[src/rtl/mm_bank_pkg.sv]
// Shared types and constants for the m10k bank read path.
package mm_bank_pkg;

   localparam int unsigned BANK_W            = 32;
   localparam int unsigned M10K_READ_LATENCY = 3;

   typedef logic [BANK_W-1:0] bank_word_t;

   typedef enum logic [1:0] {
      IDLE  = 2'd0,
      RUN   = 2'd1,
      DRAIN = 2'd2,
      DONE  = 2'd3
   } stream_state_e;

endpackage

[src/rtl/bank_rd_fifo.sv]
// Synchronous first-word-fall-through FIFO holding returned bank rows.
module bank_rd_fifo #(
   parameter  int unsigned DEPTH = 4,
   parameter  int unsigned DW    = 129,
   localparam int unsigned CW    = $clog2(DEPTH + 1),
   localparam int unsigned PW    = $clog2(DEPTH)
) (
   input  logic          clk,
   input  logic          rst_n,
   input  logic          push,
   input  logic [DW-1:0] push_data,
   input  logic          pop,
   output logic [DW-1:0] pop_data,
   output logic [CW-1:0] count,
   output logic          empty
);

   logic [DW-1:0] mem [DEPTH];
   logic [PW-1:0] wr_ptr;
   logic [PW-1:0] rd_ptr;

   function automatic logic [PW-1:0] ptr_inc(input logic [PW-1:0] p);
      return (p == PW'(DEPTH - 1)) ? '0 : p + PW'(1);
   endfunction

   always_ff @(posedge clk or negedge rst_n) begin
      if (!rst_n) begin
         for (int i = 0; i < DEPTH; i++) mem[i] <= '0;
         wr_ptr <= '0;
         rd_ptr <= '0;
         count  <= '0;
      end else begin
         if (push) begin
            mem[wr_ptr] <= push_data;
            wr_ptr      <= ptr_inc(wr_ptr);
         end
         if (pop) rd_ptr <= ptr_inc(rd_ptr);
         case ({push, pop})
            2'b10:   count <= count + CW'(1);
            2'b01:   count <= count - CW'(1);
            default: count <= count;
         endcase
      end
   end

   assign pop_data = mem[rd_ptr];
   assign empty    = (count == '0);

endmodule

[src/rtl/bank_read_streamer.sv]
// Streams consecutive rows from all m10k banks as valid/ready beats.
// Optional stall_cycles counter enabled by BANK_STREAM_STALL_CNT_EN.
module bank_read_streamer
   import mm_bank_pkg::*;
#(
   parameter  int unsigned N_BANKS        = 4,
   parameter  int unsigned W              = BANK_W,
   parameter  int unsigned DEPTH_PER_BANK = 16,
   parameter  int unsigned READ_LATENCY   = M10K_READ_LATENCY,
   parameter  int unsigned FIFO_DEPTH     = 4,
   localparam int unsigned AW             = $clog2(DEPTH_PER_BANK)
) (
   input  logic                  clk,
   input  logic                  rst_n,
   input  logic                  start,
   input  logic [AW-1:0]         base_addr,
   input  logic [AW:0]           count,
   output logic                  busy,
   output logic                  done,
   output logic [N_BANKS-1:0]    b_en,
   output logic [N_BANKS*AW-1:0] b_addr,
   input  logic [N_BANKS*W-1:0]  b_dout,
   output logic                  m_valid,
   input  logic                  m_ready,
   output logic [N_BANKS*W-1:0]  m_data,
   output logic                  m_last
`ifdef BANK_STREAM_STALL_CNT_EN
   ,
   output logic [31:0]           stall_cycles
`endif
);

   localparam int unsigned DW = N_BANKS * W;
   localparam int unsigned CW = $clog2(FIFO_DEPTH + 1);

   if (FIFO_DEPTH < 2) begin : g_bad_fifo_depth
      $error("bank_read_streamer: FIFO_DEPTH must be at least 2");
   end

   stream_state_e           state_q, state_d;
   logic                    issue_c, last_c;
   logic [AW-1:0]           issue_addr_c;
   logic [AW:0]             cur_idx_c, cur_cnt_c;
   logic [31:0]             occ_c;
   logic [AW-1:0]           addr_q, b_addr_q;
   logic [AW:0]             issued_q, count_q;
   logic                    en_q, last_q;
   logic [READ_LATENCY-1:0] pipe_v, pipe_l;
   logic [CW-1:0]           fifo_count;
   logic                    fifo_empty, pop_c;
   logic [DW:0]             fifo_out;

   function automatic logic [AW-1:0] addr_inc(input logic [AW-1:0] a);
      return (a == AW'(DEPTH_PER_BANK - 1)) ? '0 : a + AW'(1);
   endfunction

   always_ff @(posedge clk or negedge rst_n) begin
      if (!rst_n) state_q <= IDLE;
      else        state_q <= state_d;
   end

   // Issue decision: every read in flight (b_en stage, pipe, FIFO) holds a FIFO slot.
   always_comb begin
      state_d      = state_q;
      issue_c      = 1'b0;
      cur_idx_c    = (state_q == IDLE) ? '0 : issued_q;
      cur_cnt_c    = (state_q == IDLE) ? count : count_q;
      issue_addr_c = (state_q == IDLE) ? base_addr : addr_q;
      last_c       = ((cur_idx_c + (AW+1)'(1)) == cur_cnt_c);
      occ_c        = 32'(en_q) + 32'($countones(pipe_v)) + 32'(fifo_count) - 32'(pop_c);
      case (state_q)
         IDLE: begin
            if (start) begin
               if (count == '0) begin
                  state_d = DONE;
               end else begin
                  issue_c = 1'b1;
                  state_d = RUN;
               end
            end
         end
         RUN: begin
            if (issued_q == count_q) begin
               state_d = DRAIN;
            end else if (occ_c < FIFO_DEPTH) begin
               issue_c = 1'b1;
               if (last_c) state_d = DRAIN;
            end
         end
         DRAIN: begin
            if (fifo_empty && !en_q && (pipe_v == '0)) state_d = DONE;
         end
         DONE:    state_d = IDLE;
         default: state_d = IDLE;
      endcase
   end

   always_ff @(posedge clk or negedge rst_n) begin
      if (!rst_n) begin
         addr_q   <= '0;
         b_addr_q <= '0;
         issued_q <= '0;
         count_q  <= '0;
         en_q     <= 1'b0;
         last_q   <= 1'b0;
         busy     <= 1'b0;
         done     <= 1'b0;
      end else begin
         en_q   <= issue_c;
         last_q <= issue_c & last_c;
         busy   <= (state_d == RUN) || (state_d == DRAIN);
         done   <= (state_d == DONE);
         if (state_q == IDLE && start) count_q <= count;
         if (issue_c) begin
            b_addr_q <= issue_addr_c;
            addr_q   <= addr_inc(issue_addr_c);
            issued_q <= cur_idx_c + (AW+1)'(1);
         end else if (state_q == IDLE) begin
            issued_q <= '0;
         end
      end
   end

   // Valid/last shift register matching the bank read latency.
   always_ff @(posedge clk or negedge rst_n) begin
      if (!rst_n) begin
         pipe_v <= '0;
         pipe_l <= '0;
      end else begin
         pipe_v[0] <= en_q;
         pipe_l[0] <= en_q & last_q;
         for (int i = 1; i < READ_LATENCY; i++) begin
            pipe_v[i] <= pipe_v[i-1];
            pipe_l[i] <= pipe_l[i-1];
         end
      end
   end

   bank_rd_fifo #(
      .DEPTH (FIFO_DEPTH),
      .DW    (DW + 1)
   ) u_fifo (
      .clk       (clk),
      .rst_n     (rst_n),
      .push      (pipe_v[READ_LATENCY-1]),
      .push_data ({pipe_l[READ_LATENCY-1], b_dout}),
      .pop       (pop_c),
      .pop_data  (fifo_out),
      .count     (fifo_count),
      .empty     (fifo_empty)
   );

   assign pop_c   = m_valid & m_ready;
   assign m_valid = ~fifo_empty;
   assign m_data  = fifo_out[DW-1:0];
   assign m_last  = fifo_out[DW];
   assign b_en    = {N_BANKS{en_q}};
   assign b_addr  = {N_BANKS{b_addr_q}};

`ifdef BANK_STREAM_STALL_CNT_EN
   always_ff @(posedge clk or negedge rst_n) begin
      if (!rst_n) begin
         stall_cycles <= '0;
      end else if (state_q == IDLE && start) begin
         stall_cycles <= '0;
      end else if (m_valid && !m_ready && (stall_cycles != 32'hFFFF_FFFF)) begin
         stall_cycles <= stall_cycles + 32'd1;
      end
   end
`endif

endmodule

[config.mk]
export PLATFORM = asap7
export DESIGN_NAME = bank_read_streamer
export DESIGN_NICKNAME = d
export VERILOG_FILES = /design/src/rtl/mm_bank_pkg.sv /design/src/rtl/bank_rd_fifo.sv /design/src/rtl/bank_read_streamer.sv
export SDC_FILE = /design/constraint.sdc
export NUM_CORES = 1
export LEC_CHECK = 0
export ABC_CLOCK_PERIOD_IN_PS = 560
export BUFFER_PORTS_ARGS = -buffer_cell BUFx3_ASAP7_75t_R
export CAP_MARGIN = 20
export CORE_MARGIN = 1
export CORE_UTILIZATION = 55
export CORNER = TC
export DETAILED_ROUTE_END_ITERATION = 8
export PLACE_DENSITY_LB_ADDON = 0.15
export SYNTH_ARGS = -nofsm -noshare
export SYNTH_HDL_FRONTEND = slang
export SYNTH_SLANG_ARGS = --single-unit
[constraint.sdc]
# times in ps, capacitances in fF
create_clock -name clk -period 560 [get_ports clk]
set_input_delay 56 -clock clk [delete_from_list [all_inputs] [get_ports clk]]
set_output_delay 56 -clock clk [all_outputs]
set_load 10 [all_outputs]
==> flow_summary.json, run 1 <==
{
  "cts_tree": "done",
  "cts-root-buf": "BUFx8",
  "grt_max_degree": 152,
  "grt_use_total": 0.1155,
  "synth_comb_area_leader": "compound AO/OA/AOI/OAI gates",
  "vias": 28530,
  "start_kind": "flip-flop",
  "wire_per_inst_um": 2.012,
  "worst_slew_pin_slew_ps": 373.0,
  "p_comb_frac": 0.580,
  "power_switching_mw": 3.419,
  "netSwitchingFraction": 0.4529,
  "yosysMostFrequentCell": "AO21x1",
  "overflow": 0,
  "htree_num_levels": 1,
  "core_um2": 731.9,
  "wl_m3_um": 4260,
  "dieArea_um2": 851.4,
  "ys_seq_area_frac": 0.5160,
  "clk_latency_ps": 102,
  "diodes": 0,
  "drt_iter0_drc": 621,
  "synth-seq-cells": 553,
  "rows": 100,
  "area_growth_pct": 19.40,
  "leakage_nw": 311.4,
  "slew_viol_final": 64,
  "max-cap-violations": 0,
  "path_class": "flip-flop to output pin",
  "gp_congestion": 0.5514,
  "skew_ps": 10.98,
  "syn_area_um2": 406.3,
  "violations": "slew limit",
  "place_area_um2": 452.6,
  "clkTransAtPathRegs_ps": 20,
  "die_h_um": 29.18,
  "grt_setup_unrepaired": "no",
  "synth_top_area_cell": "DFFASRHQNx1",
  "worstPathArrival_ps": 456,
  "dpl.hpwl_um": 5226,
  "avgSynthCellArea_um2": 0.1404,
  "status": "complete, but fails checks",
  "cp_max_fo": 104,
  "timing.final.crit_share": 0.9137,
  "routed_via_density": 6.892,
  "drc": 0,
  "critPathRequiredTime_ps": 504,
  "fmax_ghz": 1.954,
  "hold_class": "input pin to flip-flop",
  "grt_pass1_vias": 26800,
  "tns_ps": 0,
  "synth_flop_cell": "DFFASRHQNx1",
  "finalSetupViolCount": 0,
  "finalWirelength_um": 8326,
  "cp-end-kind": "output pin",
  "synthAdderAreaFrac": 0.0005024,
  "wirelength_m2_um": 2992,
  "first_pass_iters": 4,
  "p_per_area_nw_per_um2": 15560,
  "wl_m4_um": 833,
  "synthTopCellsByArea": "DFFASRHQNx1 (52%), AO21x1 (17%), NOR2x1 (14%)",
  "internal_power_mw": 4.130,
  "synthXorXnorAreaFrac": 0.007895,
  "synthCells": 2893,
  "yosys.area_share.simple": 0.1844,
  "setup_ws_ps": 48.35,
  "async_reset_ff_frac": 1.000,
  "post-place-ws_ps": 58.82,
  "cts_buffers": 30,
  "yosys-top-cells-count": "AO21x1 (788), NOR2x1 (652), DFFASRHQNx1 (553)",
  "io_pins": 293,
  "postRouteAntennaNets": 0,
  "drive_above_1_share": 0.2215,
  "period_minus_slack_ps": 511.7,
  "synth_top_area_share": 0.5160,
  "synth_cell_types": 39,
  "clockBufferDepth": 3,
  "pwr-share-clk": 0.111,
  "pwr-share-seq": 0.310,
  "relSlewSlack": -0.1657,
  "die_w_um": 29.18,
  "synth-warning-count": 1,
  "final_nets": 4013,
  "grt_pass1_wl_um": 13430,
  "ir_worst_vdd_uv": 9124,
  "fin_area_um2": 485.1,
  "hold_violations": 0,
  "synth_compound_area_frac": 0.2182,
  "cts.sink_count": 553,
  "io_buffers": 292,
  "start_util": 0.5551
}
==> cell type report <==
type	count	area [um^2]
clock inverters	6	0.4666
clock buffers	43	11.68
inverters	284	12.45
flip-flops and latches	553	209.6
fillers	3764	246.8
repair buffers	623	52.39
multi-input cells	1826	167.0
well taps	251	7.319
tie cells	553	24.19
==> kinds of logic (layout without fill, tap and decap cells) <==
logic type / after synthesis / in the layout
AOI/OAI and AO/OA: 957 / 957
adders and majority gates: 1 / 1
other: 1 / 553
DFF: 553 / 553
and+or+nand+nor: 848 / 848
xor gates and xnor gates: 20 / 20
buffers and inverters: 513 / 956
==> timing repair <==
item,4_1_cts,5_1_grt
endpoints found under the hold margin,606,19
setup buffers,0,0
hold buffers,275,3
==> cell usage in the layout (no fill, tap or decap), types with 2 or more instances in the layout <==
cell type    synthesis  routed
BUFx10               0      11
OR3x1               11      11
BUFx2              221     278
NAND2x2              2       2
AO221x2              2       2
BUFx8                1       9
OA211x2            130     130
XOR2x2              12      12
AOI22x1              2       2
AO21x1             788     788
BUFx16f              0      28
OR5x2                2       2
OR4x1                2       2
AND3x1              16      16
NOR2x1             652     652
INVx1              284     283
DFFASRHQNx1        553     553
BUFx6f               4      13
NAND2x1            148     148
BUFx3                1     325
OR2x2                3       3
AOI21x1              3       3
OAI21x1             10      10
TIEHIx1              1     553
XNOR2x2              8       8
OA21x2              16      16
AND2x2               4       4
AND3x2               2       2
INVx3                0       6
AND2x4               2       2
==> power by group through the flow <==
stage	clock, mW	combinational (mW)	sequential, mW
2_1_floorplan	0	3.67	2.30
5_1_grt	0.878	4.55	2.37
3_5_place_dp	0	4.32	2.36
6_report	0.837	4.37	2.34
4_1_cts	0.845	4.37	2.34
3_3_place_gp	0	4.28	2.35
==> critical path, stage by stage (launching register included) <==
cell and delay [ps]:
DFFASRHQNx1 105, BUFx10 64, OA211x2 69, AO21x1 25
BUFx3 30
==> worst paths after layout <==
kind	to	depth (start not counted)	from	slack (ps)
worst min-delay path	count_q[1]$_DFFE_PN0P_	4	count[1]	6
worst max register to register	issued_q[0]$_DFF_PN0_	10	u_fifo.count[2]$_DFFE_PN0P_	56
worst min register to register	pipe_l[1]$_DFF_PN0_	1	pipe_l[0]$_DFF_PN0_	42
worst max-delay path	m_data[56]	4	u_fifo.rd_ptr[0]$_DFFE_PN0P_	48
max in group asynchronous	u_fifo.mem[275]$_DFFE_PN0P_	4	rst_n	413
min in group asynchronous	u_fifo.mem[314]$_DFFE_PN0P_	4	rst_n	7
==> layer usage <==
layer / part of all wire / track usage
M6: 0 / 0
M3: 0.51 / 0.2444
M4: 0.10 / 0.02204
M2: 0.36 / 0.2797
M5: 0.029 / 0.02024
M7: 0 / 0
==> sequential cells by signal, indices dropped and copies added, names as in the netlist <==
name           flops
u_fifo.mem       516
count_q            5
issued_q           5
addr_q             4
b_addr_q           4
pipe_l             3
pipe_v             3
u_fifo.count       3
state_q            2
u_fifo.rd_ptr      2
u_fifo.wr_ptr      2
busy               1
done               1
en_q               1
last_q             1
==> stage by stage <==
step | std cells | utilization | total power [mW] | hold slack, ps
detailed placement | 3812 | 0.6183 | 6.684 | 48.15
floorplan | 3445 | - | 5.977 | 34.84
CTS | 4136 | 0.6625 | 7.557 | 0.8813
global route | 4139 | 0.6628 | 7.793 | 0.4052
global placement | 3812 | 0.6183 | 6.633 | 47.56
finish | 4139 | 0.6628 | 7.549 | 6.024
Power figures use the tool's default switching activity.
==> inputs of run 2 (changes only) <==
--- a/config.mk
+++ b/config.mk
@@ -13,6 +13,7 @@
 export CORNER = TC
 export DETAILED_ROUTE_END_ITERATION = 8
 export PLACE_DENSITY_LB_ADDON = 0.15
+export RECOVER_POWER = 100
 export SYNTH_ARGS = -nofsm -noshare
 export SYNTH_HDL_FRONTEND = slang
 export SYNTH_SLANG_ARGS = --single-unit
==> run 2 against run 1 <==
  * The run ends with capacitance limit, slew limit unresolved
  * Fmax fell by 2.4%
  * Largest power group unchanged
  * Die area did not move
  * Clock power barely moved
  * Power fell by 1.3%
  * Sequential share of layout area rose by 0.31 points
  * Critical endpoint is now m_data[70]
==> flow_summary.json, run 2 (synthesized netlist as in run 1, its figures left out) <==
{
  "vias": 28590,
  "fmax_ghz": 1.908,
  "htree_num_levels": 1,
  "final_common_cell": "AO21x1",
  "critPathRequiredTime_ps": 504,
  "violations": "capacitance limit, slew limit",
  "largest_reg_flops": 516,
  "cts_buffers": 30,
  "postRouteAntennaNets": 0,
  "status": "complete, but fails checks",
  "ir_worst_vdd_uv": 8955,
  "internal_power_mw": 4.043,
  "drc": 0,
  "hold_slack_ps": 6.600,
  "cp-end-kind": "output pin",
  "use_m3": 0.2444,
  "hold_violations": 0,
  "fillers": 3868,
  "p_comb_frac": 0.574,
  "pwr-share-clk": 0.112,
  "max-cap-violations": 2,
  "skew_ps": 11.38,
  "leakage_nw": 302.6,
  "grt.busiest_layer": "M2",
  "worst_slew_pin_slew_ps": 628.4,
  "crit_buf_inv": 3,
  "cts-root-buf": "BUFx8",
  "placed_cells": 3812,
  "first_pass_iters": 4,
  "p_per_area_nw_per_um2": 15470,
  "hold_buffers": 275,
  "regMostFlops": "u_fifo.mem",
  "timing.final.crit_share": 0.9357,
  "largest_registers": "u_fifo.mem x516, count_q x5, issued_q x5",
  "most-common-layout-cells": "AO21x1 (788), NOR2x1 (652), DFFASRHQNx1 (553), TIEHIx1 (553), BUFx2 (439)",
  "tns_ps": 0,
  "die_h_um": 29.18,
  "overflow": 0,
  "power_switching_mw": 3.408,
  "cts_setup_buffers": 0,
  "finalSetupViolCount": 0,
  "grt_use_total": 0.1155,
  "netSwitchingFraction": 0.4574,
  "m4_usage": 0.02204,
  "pwr-share-seq": 0.314,
  "fin_util": 0.6581,
  "relSlewSlack": -0.9637,
  "slew_viol_final": 474,
  "rows": 100,
  "use_m2": 0.2797,
  "finalWirelength_um": 8335,
  "power_mw": 7.451,
  "final_nets": 4013,
  "io_pins": 293,
  "gp_congestion": 0.5514,
  "area_growth_pct": 18.57,
  "path_cells": "INVx2, BUFx2, OA211x2, AO21x1, BUFx2",
  "period_minus_slack_ps": 524.0,
  "clk_latency_ps": 102,
  "worstPathArrival_ps": 468,
  "grt_pass1_wl_um": 13430,
  "cts_tree": "done",
  "wire_per_inst_um": 2.014,
  "cp_max_fo": 59,
  "holdPathStages": 4,
  "die_w_um": 29.18,
  "clockBufferDepth": 3,
  "core_um2": 731.9,
  "critPathMostFrequentCell": "BUFx2",
  "grt_setup_unrepaired": "no",
  "dieArea_um2": 851.4,
  "path_class": "flip-flop to output pin",
  "slowest_delay_ps": 82,
  "crit_slowest_cell": "BUFx2",
  "diodes": 0,
  "cts.sink_count": 553,
  "start_util": 0.5551,
  "stdcell_count": 4139,
  "ff2ff_setup_slack_ps": 55,
  "crit_family": "buffers and inverters",
  "grt_pass1_vias": 26800,
  "clkTransAtPathRegs_ps": 19,
  "holdPathEnd": "count_q[1]$_DFFE_PN0P_",
  "reg2reg_from": "u_fifo.count[2]$_DFFE_PN0P_",
  "drive_above_1_share": 0.2215,
  "hold_class": "input pin to flip-flop",
  "start_kind": "flip-flop",
  "worstReg2RegEnd": "issued_q[0]$_DFF_PN0_",
  "io_buffers": 292,
  "routed_via_density": 6.908,
  "grt_max_degree": 152,
  "reg2regPathDepth": 10,
  "drt_iter0_drc": 675,
  "hold_start": "count[1]",
  "dpl.hpwl_um": 5226
}
==> run 2: power by group through the flow <==
stage          combinational, mW  sequential (mW)  clock, mW
2_1_floorplan               3.67             2.30          0
3_3_place_gp                4.28             2.35          0
3_5_place_dp                4.32             2.36          0
4_1_cts                     4.37             2.34      0.845
5_1_grt                     4.45             2.37      0.878
6_report                    4.28             2.34      0.836
==> run 2: layout make-up <==
class	count	area, um^2	share of cell area
inverter	284	12.44	0.02582
tap	251	7.319	0.01520
sequential	553	209.6	0.4352
tie	553	24.19	0.05022
clock buffer	43	11.68	0.02425
multi-input combinational	1826	167.0	0.3466
timing repair buffer	623	48.99	0.1017
clock inverter	6	0.4666	0.0009686
==> run 2: metrics by stage <==
stage / instance area (um^2) / worst slack [ps]
2_1_floorplan: 430.4 / 85.49
3_3_place_gp: 452.6 / 67.28
3_5_place_dp: 452.6 / 58.82
4_1_cts: 484.9 / 55.09
5_1_grt: 481.7 / 17.79
6_report: 481.7 / 36.02
==> run 2: worst min-delay path, stage by stage <==
cell	delay [ps]
BUFx2	15
BUFx3	17
BUFx2	18
AO21x1	20
==> run 2: per-layer routing <==
| layer | part of all wire | wire length (um) |
|---|---|---|
| M7 | 0 | 0 |
| M6 | 0 | 0 |
| M5 | 0.029 | 238 |
| M4 | 0.099 | 829 |
| M3 | 0.51 | 4274 |
| M2 | 0.36 | 2992 |
==> run 2: how the worst max path moves through the flow <==
stage	from	endpoint	slack, ps	cells after the start
after global placement	u_fifo.count[2]$_DFFE_PN0P_	issued_q[0]$_DFF_PN0_	67	10
final	u_fifo.rd_ptr[1]$_DFFE_PN0P_	m_data[70]	36	5
after CTS	u_fifo.count[2]$_DFFE_PN0P_	issued_q[0]$_DFF_PN0_	55	10
after detailed placement	u_fifo.count[2]$_DFFE_PN0P_	addr_q[3]$_DFFE_PN0P_	59	10
after global routing	u_fifo.rd_ptr[1]$_DFFE_PN0P_	m_data[58]	18	5
after floorplan	u_fifo.count[0]$_DFFE_PN0P_	issued_q[1]$_DFF_PN0_	85	12
==> inputs of run 3 (changes only) <==
--- a/config.mk
+++ b/config.mk
@@ -5,7 +5,8 @@
 export SDC_FILE = /design/constraint.sdc
 export NUM_CORES = 1
 export LEC_CHECK = 0
-export ABC_CLOCK_PERIOD_IN_PS = 560
+export ABC_AREA = 1
+export ABC_CLOCK_PERIOD_IN_PS = 630
 export BUFFER_PORTS_ARGS = -buffer_cell BUFx3_ASAP7_75t_R
 export CAP_MARGIN = 20
 export CORE_MARGIN = 1
==> constraint.sdc (replaced) <==
# times in ps, capacitances in fF
create_clock -name clk -period 630 [get_ports clk]
set_input_delay 63 -clock clk [delete_from_list [all_inputs] [get_ports clk]]
set_output_delay 63 -clock clk [all_outputs]
set_load 10 [all_outputs]
==> run 3 against run 2 <==
  * The flow still finishes with violations (capacitance limit, slew limit)
  * Design area shrank 2.4%
  * Die area shrank 2.4%
  * Via count shrank 2.3%
  * Synthesized cell count shrank 7.6%
  * Hold slack gained 0.28 ps
  * Non-clock buffer count shrank 8
  * Clock power shrank 12%
  * Power shrank 9.9%
  * Combinational power shrank 8.9%
  * Cell count shrank 5.4%
  * Core utilization shrank 0.15 points
  * Largest power group unchanged
==> flow_summary.json, run 3 <==
{
  "status": "complete, but fails checks",
  "violations": "capacitance limit, slew limit",
  "clk_latency_ps": 104,
  "p_per_area_nw_per_um2": 14290,
  "largest_registers": "u_fifo.mem x516, count_q x5, issued_q x5",
  "post-place-ws_ps": 137.5,
  "dpl.hpwl_um": 4958,
  "start_kind": "flip-flop",
  "p_comb_frac": 0.581,
  "ys_seq_area_frac": 0.5298,
  "die_h_um": 28.82,
  "timing.final.crit_share": 0.9457,
  "synth_top_area_cell": "DFFASRHQNx1",
  "cp-end-kind": "output pin",
  "ir_worst_vdd_uv": 8914,
  "io_buffers": 292,
  "cp_max_fo": 86,
  "max-cap-violations": 3,
  "finalWirelength_um": 8449,
  "postRouteAntennaNets": 0,
  "fin_util": 0.6566,
  "synth_flop_cell": "DFFASRHQNx1",
  "worstPathArrival_ps": 533,
  "regMostFlops": "u_fifo.mem",
  "netSwitchingFraction": 0.4563,
  "hold_class": "input pin to flip-flop",
  "crit_slowest_cell": "INVx2",
  "cts_tree": "done",
  "diodes": 0,
  "hold_violations": 0,
  "routed_via_density": 7.136,
  "place_area_um2": 441.0,
  "pwr-share-seq": 0.309,
  "fmax_ghz": 1.678,
  "slew_viol_final": 727,
  "htree_num_levels": 1,
  "vias": 27940,
  "grt_pass1_vias": 26590,
  "slowest_delay_ps": 145,
  "leakage_nw": 291.4,
  "setup_ws_ps": 34.21,
  "grt_use_total": 0.1207,
  "io_pins": 293,
  "worst_slew_pin_slew_ps": 641.2,
  "grt_max_degree": 259,
  "critPathRequiredTime_ps": 567,
  "finalSetupViolCount": 0,
  "grt_setup_unrepaired": "no",
  "yosysMostFrequentCell": "AO21x1",
  "power_switching_mw": 3.065,
  "area_growth_pct": 18.81,
  "path_class": "flip-flop to output pin",
  "synth-seq-cells": 553,
  "internal_power_mw": 3.651,
  "drc": 0,
  "clkTransAtPathRegs_ps": 17,
  "clockBufferDepth": 3,
  "fin_area_um2": 470.1,
  "fillers": 3734,
  "pwr-share-clk": 0.110,
  "synth-warning-count": 1,
  "skew_ps": 11.68,
  "synthCells": 2674,
  "start_util": 0.5526,
  "grt_pass1_wl_um": 13550,
  "path_cells": "INVx2, BUFx2, AO21x1, AO21x1, NAND2x1, BUFx2",
  "syn_area_um2": 395.7,
  "cts_buffers": 30,
  "tns_ps": 0,
  "final_nets": 3790,
  "relSlewSlack": -1.004,
  "cts.sink_count": 553,
  "die_w_um": 28.82,
  "period_minus_slack_ps": 595.8,
  "overflow": 0,
  "final_common_cell": "AO21x1",
  "rows": 99,
  "gp_congestion": 0.5511,
  "synth_cell_types": 34,
  "dieArea_um2": 830.7,
  "core_um2": 715.9,
  "most-common-layout-cells": "AO21x1 (916), DFFASRHQNx1 (553), TIEHIx1 (553)",
  "async_reset_ff_frac": 1.000,
  "avgSynthCellArea_um2": 0.1480,
  "ctsResizeCount": 0,
  "drive_above_1_share": 0.2299,
  "synthTopCellsByArea": "DFFASRHQNx1 (53%), AO21x1 (20%), NOR2x1 (9.3%)",
  "drt_iter0_drc": 669,
  "yosys-top-cells-count": "AO21x1 (916), DFFASRHQNx1 (553), NOR2x1 (419)",
  "largest_reg_flops": 516,
  "wire_per_inst_um": 2.158,
  "cts-root-buf": "BUFx8",
  "synth_top_area_share": 0.5298,
  "first_pass_iters": 4
}
-- run 3: changes by cell type after synthesis, sizes merged, moves of 8 or more --
cell / previous run / this run
NOR2: 652 / 421
INV: 284 / 49
OA21: 16 / 135
AO21: 789 / 922
NAND2: 150 / 281
OR3: 11 / 3
AND3: 18 / 10
AOI21: 3 / 20
OA211: 130 / 0
-- run 3: through the flow --
step	hold slack, ps	total power, mW	std cells
after global placement	48.38	6.014	3578
after detailed placement	47.97	6.054	3578
after floorplan	41.84	5.386	3226
final	6.876	6.717	3915
after global routing	0.9586	6.929	3915
after CTS	0.2765	6.825	3913
-- run 3: layout make-up --
| cell class | instances | area [um^2] | area share |
|---|---|---|---|
| Multi-Input combinational cell | 1846 | 166.9 | 0.3551 |
| Clock inverter | 8 | 0.7290 | 0.001551 |
| Timing Repair Buffer | 615 | 47.88 | 0.1019 |
| Tie cell | 553 | 24.19 | 0.05145 |
| Tap cell | 248 | 7.232 | 0.01538 |
| Inverter | 49 | 2.202 | 0.004683 |
| Sequential cell | 553 | 209.6 | 0.4459 |
| Clock buffer | 43 | 11.31 | 0.02407 |
-- run 3: critical path: cells and delay by family, from the launching register on --
| family | cells | cell delay [ps] |
|---|---|---|
| compound gates | 2 | 51 |
| flops | 1 | 69 |
| simple gates | 1 | 10 |
| buf+inv | 3 | 289 |
-- run 3: final timing paths --
check / from / endpoint / slack (ps) / cells after the start
max: u_fifo.rd_ptr[0]$_DFFE_PN0P_ / m_data[118] / 34 / 6
min: base_addr[3] / b_addr_q[3]$_DFFE_PN0P_ / 7 / 3
max reg2reg: pipe_v[2]$_DFF_PN0_ / u_fifo.mem[222]$_DFFE_PN0P_ / 53 / 5
min reg2reg: pipe_l[1]$_DFF_PN0_ / pipe_l[2]$_DFF_PN0_ / 47 / 1
max in group asynchronous: rst_n / u_fifo.mem[120]$_DFFE_PN0P_ / 96 / 4
min in group asynchronous: rst_n / u_fifo.mem[473]$_DFFE_PN0P_ / 86 / 3
-- run 3: metal layers --
layer  vias to the layer above  GRT usage  routed length [um]
M7                           -          0                   0
M6                           0          0                   0
M5                           0    0.01879                 197
M4                         213    0.02405                 981
M3                        1849     0.2502                4224
M2                       15600     0.2998                3045
M1                       10280          -                   -
-- run 3: repair_timing --
item | in CTS | in global routing
hold endpoints to repair | 661 | 3
setup buffers | 0 | 0
hold buffers | 284 | 1
-- run 3: cells by family after synthesis --
logic type,count (synthesis),synth area share
AO/OA/AOI/OAI,1093,0.2497
XOR/XNOR,18,0.007333
adder cells (fa/ha/maj),2,0.0008476
buffers and inverters,274,0.04791
flip-flops,553,0.5298
other,1,0.0001106
AND/OR/NAND/NOR,733,0.1643
-- run 3: power by group through the flow --
stage / clock network, mW / registers [mW] / logic (mW)
after floorplan: 0 / 2.04 / 3.34
after detailed placement: 0 / 2.10 / 3.96
after CTS: 0.746 / 2.08 / 4.00
after global routing: 0.776 / 2.10 / 4.05
final: 0.739 / 2.08 / 3.90
after global placement: 0 / 2.09 / 3.93
